### config.mk
export PLATFORM = asap7
export DESIGN_NAME = univ_shift_reg
export DESIGN_NICKNAME = d
export VERILOG_FILES = /design/src/rtl/shift_pkg.sv /design/src/rtl/shift_cnt.sv /design/src/rtl/univ_shift_reg.sv
export SDC_FILE = /design/constraint.sdc
export NUM_CORES = 1
export LEC_CHECK = 0
export ABC_CLOCK_PERIOD_IN_PS = 184
export BUFFER_PORTS_ARGS = -buffer_cell BUFx2_ASAP7_75t_R
export CAP_MARGIN = 20
export CORE_MARGIN = 0.75
export CORE_UTILIZATION = 53
export CORNER = BC
export DETAILED_ROUTE_END_ITERATION = 7
export GPL_ROUTABILITY_DRIVEN = 0
export PLACE_DENSITY_LB_ADDON = 0.25
export SYNTH_ARGS = -nofsm -noshare
export SYNTH_HDL_FRONTEND = slang
export SYNTH_HIERARCHICAL = 1
export SYNTH_MINIMUM_KEEP_SIZE = 0
export SYNTH_SLANG_ARGS = --single-unit
export TNS_END_PERCENT = 20
### constraint.sdc
# times in ps, capacitances in fF
create_clock -name clk -period 184 [get_ports clk]
set_clock_uncertainty 5 [all_clocks]
set_input_delay 18.4 -clock clk [delete_from_list [all_inputs] [get_ports clk]]
set_output_delay 18.4 -clock clk [all_outputs]
set_load 1 [all_outputs]
### src/rtl/shift_pkg.sv
// rtl/shift_pkg.sv - mode encodings and counter sizing for the universal shift register
package shift_pkg;

   localparam logic [2:0] MODE_HOLD  = 3'd0;
   localparam logic [2:0] MODE_SHL   = 3'd1;
   localparam logic [2:0] MODE_SHR   = 3'd2;
   localparam logic [2:0] MODE_ROL   = 3'd3;
   localparam logic [2:0] MODE_ROR   = 3'd4;
   localparam logic [2:0] MODE_LOAD  = 3'd5;
   localparam logic [2:0] MODE_CLEAR = 3'd6;

   // Enough bits to hold the value WIDTH itself, since the counter saturates there.
   function automatic int cnt_width(input int width);
      return $clog2(width + 1);
   endfunction

endpackage

### src/rtl/shift_cnt.sv
// rtl/shift_cnt.sv - saturating shift counter with clear and registered full flag
module shift_cnt
   import shift_pkg::*;
#(
   parameter  int WIDTH = 4,
   localparam int CNT_W = cnt_width(WIDTH)
) (
   input  logic             clk,
   input  logic             rset,
   input  logic             inc,
   input  logic             clr,
   output logic [CNT_W-1:0] cnt,
   output logic             full
);

   localparam logic [CNT_W-1:0] CNT_MAX = CNT_W'(WIDTH);

   logic [CNT_W-1:0] cnt_nxt;

   always_comb begin
      cnt_nxt = cnt;
      if (clr)
         cnt_nxt = '0;
      else if (inc && (cnt != CNT_MAX))
         cnt_nxt = cnt + CNT_W'(1);
   end

   // full is derived from the next count so it rises on the edge doing the last shift.
   always_ff @(posedge clk or posedge rset) begin
      if (rset) begin
         cnt  <= '0;
         full <= 1'b0;
      end else begin
         cnt  <= cnt_nxt;
         full <= (cnt_nxt == CNT_MAX);
      end
   end

endmodule

### src/rtl/univ_shift_reg.sv
// rtl/univ_shift_reg.sv - universal shift/rotate register with load, clear and shift counter
module univ_shift_reg
   import shift_pkg::*;
#(
   parameter  int               WIDTH   = 4,
   parameter  logic [WIDTH-1:0] RST_VAL = '0,
   localparam int               CNT_W   = cnt_width(WIDTH)
) (
   input  logic             clk,
   input  logic             rset,
   input  logic             en,
   input  logic [2:0]       mode,
   input  logic             x,
   input  logic [WIDTH-1:0] load_data,
   output logic [WIDTH-1:0] out,
   output logic             sout,
   output logic [CNT_W-1:0] cnt,
   output logic             full
);

   logic shift_op;
   logic clr_op;

   always_comb begin
      shift_op = 1'b0;
      clr_op   = 1'b0;
      if (en) begin
         case (mode)
            MODE_SHL, MODE_SHR, MODE_ROL, MODE_ROR: shift_op = 1'b1;
            MODE_LOAD, MODE_CLEAR:                  clr_op   = 1'b1;
            default: ;
         endcase
      end
   end

   // HOLD and the reserved encoding fall through to default and keep out/sout.
   always_ff @(posedge clk or posedge rset) begin
      if (rset) begin
         out  <= RST_VAL;
         sout <= 1'b0;
      end else if (en) begin
         case (mode)
            MODE_SHL: begin
               out  <= {out[WIDTH-2:0], x};
               sout <= out[WIDTH-1];
            end
            MODE_SHR: begin
               out  <= {x, out[WIDTH-1:1]};
               sout <= out[0];
            end
            MODE_ROL: begin
               out  <= {out[WIDTH-2:0], out[WIDTH-1]};
               sout <= out[WIDTH-1];
            end
            MODE_ROR: begin
               out  <= {out[0], out[WIDTH-1:1]};
               sout <= out[0];
            end
            MODE_LOAD: begin
               out  <= load_data;
               sout <= 1'b0;
            end
            MODE_CLEAR: begin
               out  <= '0;
               sout <= 1'b0;
            end
            default: ;
         endcase
      end
   end

   shift_cnt #(
      .WIDTH (WIDTH)
   ) u_cnt (
      .clk  (clk),
      .rset (rset),
      .inc  (shift_op),
      .clr  (clr_op),
      .cnt  (cnt),
      .full (full)
   );

endmodule
* Yosys cells after proc, flatten, opt, wreduce, memory -nomap -nowiden *
Index checks and enable logic that the tools add are counted.

storage, ports and cells
  input port bits = 11
  register bits after elaboration = 9
  output and inout port bits = 9
  word-level logic and storage cells = 30

cells by class
  reduce and logical (&&, ||, !) cells = 9
  add/sub/neg operators = 1
  equal/unequal tests = 8
  muxes and demuxes = 8

operators by type and width
  operator                                                          number
  4-bit case mux with 6 select lines                                1
  3-bit == test (second input constant)                             4
  3-bit by 2-bit == test with 1-bit output (second input constant)  2
  3-bit 2-to-1 mux                                                  2
  6-bit nonzero test                                                1
  2-bit OR reduction                                                3
  1-bit 2-to-1 mux                                                  4
  2-bit AND reduction                                               2
  4-bit OR reduction                                                1
  3-bit by 1-bit adder with 3-bit output (second input constant)    1
  3-bit by 1-bit == test with 1-bit output (second input constant)  1
  3-bit != test (second input constant)                             1
  1-bit case mux with 3 select lines                                1
  3-bit nonzero test                                                1
  1-bit logical AND                                                 1

* Longest topological paths before layout *
Gate-level depths: netlist of the first run.

  depth in word-level cells = 8
  mapped depth = 7
  mapped depth without buffers = 6

* By module *
Netlist of the first run, hierarchy kept.

modules (own cells, without submodules)
  module          times used  seq. area each (um^2)  area each (um^2)  cells each
  univ_shift_reg  1           1.895                  7.684             60
  shift_cnt       1           1.516                  3.208             23

* Worst setup path before layout of the first run *
Ideal clock, no wire load.

  kind = input to register
  from = input mode[0]
  to = register u_cnt.full
  data arrival time = 151.9 ps
  path slack = 12.0 ps
  stages = 7
  path buffers = 1
  library setup time = 15.1 ps
  data required time = 163.9 ps
  cell sequence = BUFx6f -> INVx1 -> AO21x1 -> AND3x1 -> INVx1 -> OR5x1 -> NAND2x2

on the way
  longest elaborated chain between the ends = 8
  elaborated cells on any way between the ends = 16
  classes of those cells = eq/ne (7); mux (6); reduce/logical (3)

RTL lines
  what                                   line                  text
  start, declared                        univ_shift_reg.sv:12  input logic [2:0] mode,
  3-bit == test (tied with other cells)  univ_shift_reg.sv:28  case (mode)
  4-bit OR reduction (*)                 univ_shift_reg.sv:28
  1-bit 2-to-1 mux (*)                   univ_shift_reg.sv:28
  1-bit 2-to-1 mux (*)                   univ_shift_reg.sv:27  if (en) begin
  via shift_op                           univ_shift_reg.sv:21  logic shift_op;
  1-bit logical AND (*)                  shift_cnt.sv:24       else if (inc && (cnt != CNT_MAX))
  3-bit 2-to-1 mux (*)                   shift_cnt.sv:24
  3-bit 2-to-1 mux (*)                   shift_cnt.sv:22       if (clr)
  3-bit == test (*)                      shift_cnt.sv:35       full <= (cnt_nxt == CNT_MAX);
  end signal, assigned                   shift_cnt.sv:35
  end, declared                          shift_cnt.sv:13       output logic full

The timed path passes the listed nets; every way through them passes the cells marked *.
A chain may end at the register's enable or synchronous reset.

* Worst setup path in the final report of the first run *
  from = register out[0]
  to = register out[3]

on the way
  longest elaborated chain between the ends = 1

RTL lines
  what                                line                  text
  start, declared                     univ_shift_reg.sv:15  output logic [WIDTH-1:0] out,
  start signal, assigned              univ_shift_reg.sv:44  out <= {out[WIDTH-2:0], x};
  start signal, assigned              univ_shift_reg.sv:48  out <= {x, out[WIDTH-1:1]};
  start signal, assigned              univ_shift_reg.sv:52  out <= {out[WIDTH-2:0], out[WIDTH-1]};
  4-bit case mux with 6 select lines  univ_shift_reg.sv:42  case (mode)

No other way between the ends.

==> run_results.csv, run 1 <==
group,metric,value,unit
finish,drive_above_1_share,48.7,%
grt,grt_max_degree,12,
place,hpwl,167,µm
detailed_routing,remaining_drc_errors,0,
timing,setup_tns,0,ps
detailed_routing,first_pass_iters,2,
timing,slew_violations,0,
logic_synthesis,syn_inst,83,
place,preCtsSetupSlack,19.0,ps
grt,grt_pass1_vias,883,
clocking,cts_tree,"built",
finish,fin_nets,131,
place,port_buffers,19,
status,outcome,"completed",
timing,worstMarginPinSlew,42.3,ps
detailed_routing,drt-initial-drc-count,8,
grt,grt_pass1_wl,348,µm
logic_synthesis,synth_warnings,33,
floorplanning,rows,16,
floorplanning,die_area,36.4,µm²
critical_path,cp_max_fo,4,
clocking,cts_sinks,9,
critical_path,path_class,"reg2reg",
power,worst_ir_drop_vdd,7.94,mV
clocking,cts_root_buf,"BUFx2",
floorplanning,io-pin-count,20,
logic_synthesis,synth_top_area_cell,"DFFASRHQNx1",
logic_synthesis,synth-seq-area-share,31.3,%
finish,layout_commonest_cell,"BUFx2",
clocking,htree_levels,1,
clocking,insertion_delay,28,ps
critical_path,crit_chain,"INVx1, AND3x1, OA21x2, OA31x2",
finish,area_growth,29.1,%
finish,final_cell_mix,"26 x BUFx2, 13 x INVx1, 10 x AND3x1",
floorplanning,start_util,56.2,%
clocking,cts_buffers,3,
logic_synthesis,synthTopCellsByArea,"DFFASRHQNx1 31%, AND3x1 8.0%, OA21x2 6.6%",
timing,maxSlewHeadroom,86.8,%
grt,overflow,0,
timing,hold_viol,0,
logic_synthesis,synth_top_area_share,31.3,%
power,p_leak,7.30,nW
place,placed_area,13.5,µm²
critical_path,worst_setup_path_start_kind,"register",
timing,setup_ws,39.9,ps
logic_synthesis,yosysUniqueCellTypes,31,
job,maxCapViolations,0,
critical_path,worstSetupEndpointType,"register",
logic_synthesis,avgSynthCellArea,0.131,µm²
min_path,holdCritPathClass,"in2async",
detailed_routing,vias_per_cell,5.89,
timing,rsz0062_at_grt,"false",
finish,fin_area,14.1,µm²
finish,diodes,0,
timing,min_period_over_period,78.3,%
timing,setup_viol,0,
detailed_routing,drt_wl_total,201,µm
floorplanning,fp.dieW,6.03,µm
critical_path,slowest_stage,"DFFASRHQNx1",
detailed_routing,wire_per_inst,1.33,µm
logic_synthesis,synth_seq_cells,9,
timing,period_needed,144,ps
clocking,cts_max_path_buffers,2,
detailed_routing,ant_nets,0,
floorplanning,chipHeight,6.03,µm
critical_path,slowest_delay,52,ps
clocking,cts.clk_slew.worst_paths,12,ps
power,p_per_area,22500,nW/µm²
detailed_routing,via_count,889,
critical_path,worstPathArrival,155,ps
grt,grt_use_total,7.80,%
timing,fmax,6940,MHz
floorplanning,core_area,19.4,µm²
critical_path,required,195,ps
logic_synthesis,syn_area,10.9,µm²
## path summary, 6_finish.rpt
| kind | startpoint | end | slack (ps) | depth (start not counted) |
|---|---|---|---|---|
| worst min-delay path | rset | u_cnt/cnt[2]$_DFF_PP0_ | 9 | 4 |
| worst max-delay path | out[0]$_DFFE_PP0P_ | out[3]$_DFFE_PP0P_ | 40 | 4 |
| min in group clk | en | sout$_DFFE_PP0P_ | 10 | 3 |
| worst max register to register | out[0]$_DFFE_PP0P_ | out[3]$_DFFE_PP0P_ | 40 | 4 |
| worst min register to register | sout$_DFFE_PP0P_ | sout$_DFFE_PP0P_ | 34 | 1 |
| max in group asynchronous | rset | out[3]$_DFFE_PP0P_ | 151 | 4 |
## Yosys cell counts
master,number
INVx1,13
AND3x1,10
DFFASRHQNx1,9
OA21x2,7
BUFx6f,4
AO21x1,3
NOR2x1,3
OA211x2,3
OR3x1,3
AO32x1,2
INVx2,2
NAND2x1,2
NAND3x2,2
TIEHIx1,2
XOR2x2,2
AND2x2,1
AO33x2,1
AOI211x1,1
AOI21x1,1
AOI22x1,1
INVx4,1
MAJx2,1
NAND2x2,1
NOR3x1,1
OA31x2,1
OAI21x1,1
OR2x4,1
OR3x2,1
OR4x1,1
OR4x2,1
OR5x1,1
## report_power, final
| part | switching (mW) | internal (mW) |
|---|---|---|
| clock | 0.0242 | 0.0287 |
| sequential | 0.0257 | 0.0935 |
| combinational | 0.0659 | 0.0790 |
| total | 0.116 | 0.201 |
## cell type report
class / count / area [µm²]
clock buffers: 4 / 0.292
flip-flops and latches: 9 / 3.41
well taps: 32 / 0.933
repair buffers: 29 / 2.22
multi-input cells: 52 / 6.04
inverters: 16 / 0.773
fillers: 116 / 5.31
tie cells: 9 / 0.394
## worst max-delay path, delay by kind of cell, from the launching register on
family | cells | cell delay (ps)
AO/OA/AOI/OAI | 2 | 34
buffers and inverters | 1 | 20
flip-flops | 1 | 52
AND/OR/NAND/NOR | 1 | 19
## state kept, by name, summed over array words and instances (netlist names)
name / flops
out: 4
u_cnt/cnt: 3
sout: 1
u_cnt/full: 1
## metal layers
layer / vias up / routed length, µm / GRT usage (%)
M2: 470 / 74 / 16.5
M6: 0 / 0 / 0
M1: 346 / - / -
M3: 59 / 98 / 15.5
M5: 0 / 9 / 4.39
M4: 14 / 19 / 1.93
M7: - / 0 / 0
## per-stage QoR
| stage | cells | total power, mW | utilization [%] | hold slack, ps |
|---|---|---|---|---|
| 6_report | 151 | 0.317 | 72.6 | 9.04 |
| 3_3_place_gp | 144 | 0.261 | 70.0 | 23.9 |
| 5_1_grt | 151 | 0.329 | 72.6 | 8.29 |
| 2_1_floorplan | 90 | 0.222 | - | 8.66 |
| 4_1_cts | 151 | 0.318 | 72.6 | 8.60 |
| 3_5_place_dp | 144 | 0.264 | 70.0 | 23.7 |
## kinds of logic after synthesis
group                    after synthesis  synth area share (%)
AND/OR/NAND/NOR                       28                  28.5
other                                  2                 0.803
buffers and inverters                 20                  12.4
adder cells (fa/ha/maj)                1                  1.20
flip-flops                             9                  31.3
XOR/XNOR                               2                  2.95
AO/OA/AOI/OAI                         21                  22.8
## what timing repair did
item                                   in CTS  in global routing
gates resized for setup                     0                  0
setup buffers                               0                  0
hold buffers                                3                  0
endpoints found under the hold margin      10                  0
No activity file was read; power rests on OpenSTA's default activity.
==> inputs of run 2 (changes only) <==
--- a/config.mk
+++ b/config.mk
@@ -5,7 +5,7 @@
 export SDC_FILE = /design/constraint.sdc
 export NUM_CORES = 1
 export LEC_CHECK = 0
-export ABC_CLOCK_PERIOD_IN_PS = 184
+export ABC_CLOCK_PERIOD_IN_PS = 135
 export BUFFER_PORTS_ARGS = -buffer_cell BUFx2_ASAP7_75t_R
 export CAP_MARGIN = 20
 export CORE_MARGIN = 0.75
==> constraint.sdc (replaced) <==
# times in ps, capacitances in fF
create_clock -name clk -period 135 [get_ports clk]
set_clock_uncertainty 5 [all_clocks]
set_input_delay 13.5 -clock clk [delete_from_list [all_inputs] [get_ports clk]]
set_output_delay 13.5 -clock clk [all_outputs]
set_load 1 [all_outputs]
==> run_results.csv, run 2 (synthesized netlist as in run 1, its figures left out) <==
group,metric,value,unit
status,outcome,"complete, but fails checks",
status,violations,"negative setup slack",
finish,layout_commonest_cell,"BUFx2",
floorplanning,die_area,36.4,µm²
timing,setup_tns,-10.4,ps
clocking,cts_root_buf,"BUFx2",
finish,final_cell_mix,"24 x BUFx2, 14 x BUFx3",
finish,final_util,77.0,%
finish,largest_reg_flops,4,
detailed_routing,remaining_drc_errors,0,
finish,reg_top3,"out (4), u_cnt/cnt (3)",
floorplanning,chipHeight,6.03,µm
finish,drive_above_1_share,55.2,%
critical_path,worst_setup_path_start_kind,"register",
finish,top_register,"out",
min_path,holdCritPathClass,"in2async",
timing,hold_viol,0,
critical_path,required,155,ps
power,p_per_area,30000,nW/µm²
clocking,insertion_delay,28,ps
power,worst_ir_drop_vdd,9.93,mV
power,p_leak,8.15,nW
critical_path,crit_chain,"BUFx3, NOR2x1, OA21x2, OR4x1, OA21x2",
grt,grt_max_degree,14,
timing,min_period_over_period,105,%
job,maxCapViolations,0,
critical_path,cp_max_fo,4,
grt,grt_use_total,8.04,%
critical_path,cp_common_cell,"OA21x2",
timing,slew_violations,0,
clocking,cts_sinks,9,
timing,maxSlewHeadroom,86.9,%
floorplanning,start_util,56.2,%
detailed_routing,via_count,937,
clocking,cts_buffers,3,
clocking,htree_levels,1,
critical_path,path_class,"reg2reg",
floorplanning,rows,16,
detailed_routing,first_pass_iters,2,
place,port_buffers,19,
finish,fin_area,14.9,µm²
grt,grt_pass1_vias,857,
detailed_routing,wire_per_inst,1.36,µm
clocking,cts_max_path_buffers,2,
floorplanning,core_area,19.4,µm²
finish,area_growth,36.8,%
finish,fin_nets,137,
critical_path,worstSetupEndpointType,"register",
place,placed_area,14.4,µm²
grt,overflow,0,
critical_path,slowest_stage,"DFFASRHQNx1",
critical_path,slowest_delay,52,ps
timing,period_needed,142,ps
grt,grt_pass1_wl,357,µm
detailed_routing,ant_nets,0,
timing,worstMarginPinSlew,42.0,ps
place,hpwl,179,µm
detailed_routing,drt_wl_total,214,µm
timing,worst_hold_slack,4.61,ps
detailed_routing,vias_per_cell,5.97,
timing,rsz0062_at_grt,"true",
floorplanning,io-pin-count,20,
timing,fmax,7050,MHz
clocking,cts.clk_slew.worst_paths,12,ps
floorplanning,fp.dieW,6.03,µm
finish,diodes,0,
detailed_routing,drt-initial-drc-count,9,
clocking,postCtsSetupBuffers,0,
critical_path,worstPathArrival,162,ps
timing,setup_viol,2,
timing,setup_ws,-6.87,ps
clocking,cts_tree,"built",
## run 2: what timing repair did
action                                  in CTS  in global routing
resized for setup                            0                  2
hold buffers                                 2                  0
endpoints found under the setup margin       2                  4
pin swaps                                    0                  3
endpoints found under the hold margin        9                  0
## run 2: per-layer routing
| metal | routed length [µm] | track usage (%) | vias to the layer above | share of wire (%) |
|---|---|---|---|---|
| M2 | 82 | 17.5 | 498 | 38 |
| M4 | 13 | 0.724 | 17 | 6.1 |
| M3 | 105 | 16.1 | 64 | 49 |
| M5 | 12 | 5.14 | 0 | 5.6 |
| M1 | - | - | 358 | - |
| M7 | 0 | 0 | - | 0 |
| M6 | 0 | 0 | 0 | 0 |
## run 2: report_power, final
part | internal (mW) | switching (mW) | leakage [nW]
sequential | 0.127 | 0.0350 | 1.03
clock | 0.0391 | 0.0330 | 0.174
combinational | 0.119 | 0.0935 | 6.94
## run 2: final timing paths
kind                                         to  slack, ps          startpoint  depth (start not counted)
min in group clk               sout$_DFFE_PP0P_          5                  en                          3
max                          out[1]$_DFFE_PP0P_         -7  out[0]$_DFFE_PP0P_                          5
min                        u_cnt/full$_DFF_PP0_          5                rset                          4
max in group asynchronous    out[2]$_DFFE_PP0P_        106                rset                          4
max reg2reg                  out[1]$_DFFE_PP0P_         -7  out[0]$_DFFE_PP0P_                          5
min reg2reg                    sout$_DFFE_PP0P_         35    sout$_DFFE_PP0P_                          1
## run 2: layout make-up
type                       instances  area [µm²]
clock buffer                       4       0.292
inverter                          16       0.889
sequential                         9        3.41
tie                                9       0.394
fill                             116        4.46
timing repair buffer              35        2.83
multi-input combinational         52        6.15
tap                               32       0.933
## run 2: through the flow
step | power, mW | std cells | setup slack, ps
final | 0.447 | 157 | -6.87
after global routing | 0.463 | 157 | -8.87
after CTS | 0.445 | 157 | -5.51
after detailed placement | 0.373 | 151 | -16.6
after global placement | 0.368 | 151 | -15.5
after floorplan | 0.307 | 90 | -9.94
## run 2: critical path: cells and delay by family (launching register included)
| kind | cells | cell delay [ps] |
|---|---|---|
| simple gates | 2 | 31 |
| flops | 1 | 52 |
| buf+inv | 1 | 18 |
| compound gates | 2 | 31 |
==> inputs of run 3 (changes only) <==
--- a/config.mk
+++ b/config.mk
@@ -5,12 +5,14 @@
 export SDC_FILE = /design/constraint.sdc
 export NUM_CORES = 1
 export LEC_CHECK = 0
+export ABC_AREA = 1
 export ABC_CLOCK_PERIOD_IN_PS = 135
 export BUFFER_PORTS_ARGS = -buffer_cell BUFx2_ASAP7_75t_R
 export CAP_MARGIN = 20
 export CORE_MARGIN = 0.75
 export CORE_UTILIZATION = 53
 export CORNER = BC
+export CTS_BUF_LIST = BUFx16f_ASAP7_75t_R
 export DETAILED_ROUTE_END_ITERATION = 7
 export GPL_ROUTABILITY_DRIVEN = 0
 export PLACE_DENSITY_LB_ADDON = 0.25
==> run_results.csv, run 3 <==
group,metric,value,unit
floorplanning,core_area,19.8,µm²
status,violations,"negative setup slack",
timing,worst_hold_slack,10.0,ps
finish,drive_above_1_share,50.3,%
timing,setup_tns,-0.439,ps
timing,fmax,7380,MHz
finish,area_growth,54.7,%
grt,grt_pass1_wl,384,µm
timing,setup_ws,-0.439,ps
clocking,cts_max_path_buffers,2,
job,maxCapViolations,0,
logic_synthesis,synth_warnings,33,
clocking,cts_tree,"built",
power,p_per_area,39300,nW/µm²
critical_path,cp_max_fo,4,
power,fin_total_pwr,0.686,mW
finish,fin_nets,159,
floorplanning,chipHeight,6.12,µm
timing,period_needed,135,ps
floorplanning,die_area,37.4,µm²
logic_synthesis,synth_most_common_cell,"INVx1",
grt,overflow,0,
detailed_routing,first_pass_iters,2,
finish,top_register,"out",
finish,final_cell_mix,"23 x BUFx3, 20 x BUFx2, 16 x INVx1",
detailed_routing,ant_nets,0,
critical_path,worstSetupEndpointType,"register",
logic_synthesis,synth-seq-area-share,30.2,%
detailed_routing,drt-initial-drc-count,11,
place,hpwl,170,µm
floorplanning,fp.dieW,6.12,µm
critical_path,path_class,"in2reg",
place,preCtsSetupSlack,-35.4,ps
detailed_routing,drt_wl_total,233,µm
clocking,cts_root_buf,"BUFx16f",
clocking,htree_levels,1,
timing,min_period_over_period,100,%
logic_synthesis,synthTopCellsByArea,"DFFASRHQNx1 30%, NAND2x2 10%, OAI21x1 9.3%",
finish,diodes,0,
detailed_routing,remaining_drc_errors,0,
logic_synthesis,yosysUniqueCellTypes,20,
logic_synthesis,synth_top_area_share,30.2,%
timing,worstMarginPinSlew,58.7,ps
floorplanning,rows,16,
grt,grt_use_total,8.56,%
finish,layout_commonest_cell,"BUFx3",
logic_synthesis,synth_common_cells,"17 x INVx1, 11 x NAND2x1, 9 x DFFASRHQNx1, 9 x OAI21x1",
critical_path,worst_setup_path_start_kind,"primary input",
grt,grt_max_degree,7,
timing,maxSlewHeadroom,81.6,%
logic_synthesis,synth_top_area_cell,"DFFASRHQNx1",
timing,setup_viol,1,
detailed_routing,vias_per_cell,5.18,
place,port_buffers,19,
clocking,cts_sinks,9,
finish,reg_top3,"out (4), u_cnt/cnt (3)",
floorplanning,start_util,57.0,%
detailed_routing,wire_per_inst,1.30,µm
finish,final_util,88.2,%
clocking,cts_buffers,3,
power,worst_ir_drop_vdd,12.7,mV
status,outcome,"complete, but fails checks",
detailed_routing,via_count,927,
clocking,cts.clk_slew.worst_paths,6,ps
clocking,insertion_delay,27,ps
timing,rsz0062_at_grt,"true",
critical_path,worstPathArrival,143,ps
logic_synthesis,avgSynthCellArea,0.123,µm²
timing,slew_violations,0,
logic_synthesis,syn_inst,92,
power,p_leak,10.0,nW
grt,grt_pass1_vias,945,
finish,largest_reg_flops,4,
min_path,holdCritPathClass,"in2reg",
logic_synthesis,synth_ff_type,"DFFASRHQNx1",
critical_path,required,143,ps
floorplanning,io-pin-count,20,
logic_synthesis,syn_area,11.3,µm²
timing,hold_viol,0,
logic_synthesis,async_reset_ff_share,100,%
logic_synthesis,synth_seq_cells,9,
-- run 3: cell types whose count changed after synthesis, sizes merged, moves of 4 or more --
cell | previous run | this run
NAND2 | 3 | 19
OAI22 | 0 | 4
AOI21 | 1 | 6
AND3 | 10 | 0
OA21 | 7 | 1
INV | 16 | 25
OAI21 | 1 | 9
NOR2 | 3 | 9
OR3 | 4 | 0
-- run 3: area by class of cell --
cell class,instances,area (µm²)
Multi-Input combinational cell,55,6.56
Timing Repair Buffer,45,3.76
Sequential cell,9,3.41
Fill cell,89,2.35
Inverter,25,1.41
Clock buffer,3,0.962
Tap cell,32,0.933
Tie cell,9,0.394
Clock inverter,1,0.0437
-- run 3: cells by family after synthesis --
logic type	synth area share (%)
buffers and inverters	13.0
AOI/OAI and AO/OA	22.8
DFF	30.2
and+or+nand+nor	33.2
other	0.774
-- run 3: repair_timing --
item	CTS	global route
setup endpoints to repair	2	3
pin swaps	5	6
resized for setup	6	7
hold buffers	3	0
hold endpoints to repair	9	0
setup buffers	4	5
-- run 3: worst paths after layout --
path | to | cells past startpoint | from | slack [ps]
max in group asynchronous | u_cnt/full$_DFF_PP0_ | 5 | rset | 93
worst max register to register | u_cnt/full$_DFF_PP0_ | 6 | u_cnt/cnt[0]$_DFF_PP0_ | 2
min in group asynchronous | out[3]$_DFFE_PP0P_ | 4 | rset | 12
worst min register to register | sout$_DFFE_PP0P_ | 2 | sout$_DFFE_PP0P_ | 47
worst min-delay path | out[0]$_DFFE_PP0P_ | 5 | load_data[0] | 10
worst max-delay path | u_cnt/full$_DFF_PP0_ | 11 | mode[1] | -0.4
-- run 3: power by group --
part           switching (mW)  leakage, nW  internal [mW]
clock                  0.0534        0.995          0.203
combinational           0.144         8.01          0.124
sequential             0.0365        0.996          0.125
-- run 3: metal layers --
layer / track usage, % / wire, µm / vias up
M2: 16.9 / 83 / 486
M5: 3.59 / 8 / 0
M3: 18.1 / 124 / 49
M6: 0 / 0 / 0
M4: 3.34 / 16 / 13
M1: - / - / 379
M7: 0 / 0 / -
-- run 3: worst max-delay path, cell delays in order --
cell     delay [ps]
BUFx6f           12
INVx6             6
NOR2x2            8
OAI21x1          12
INVx1            10
OA21x2           26
NAND2x2          10
AOI21x1           8
NAND2x1          15
NAND2x1          11
NOR2x2            7
-- run 3: stage by stage --
step / area [µm²] / std cells
final: 17.5 / 179
after global routing: 17.5 / 179
after CTS: 16.8 / 174
after detailed placement: 15.1 / 163
after global placement: 15.1 / 163
after floorplan: 11.8 / 99
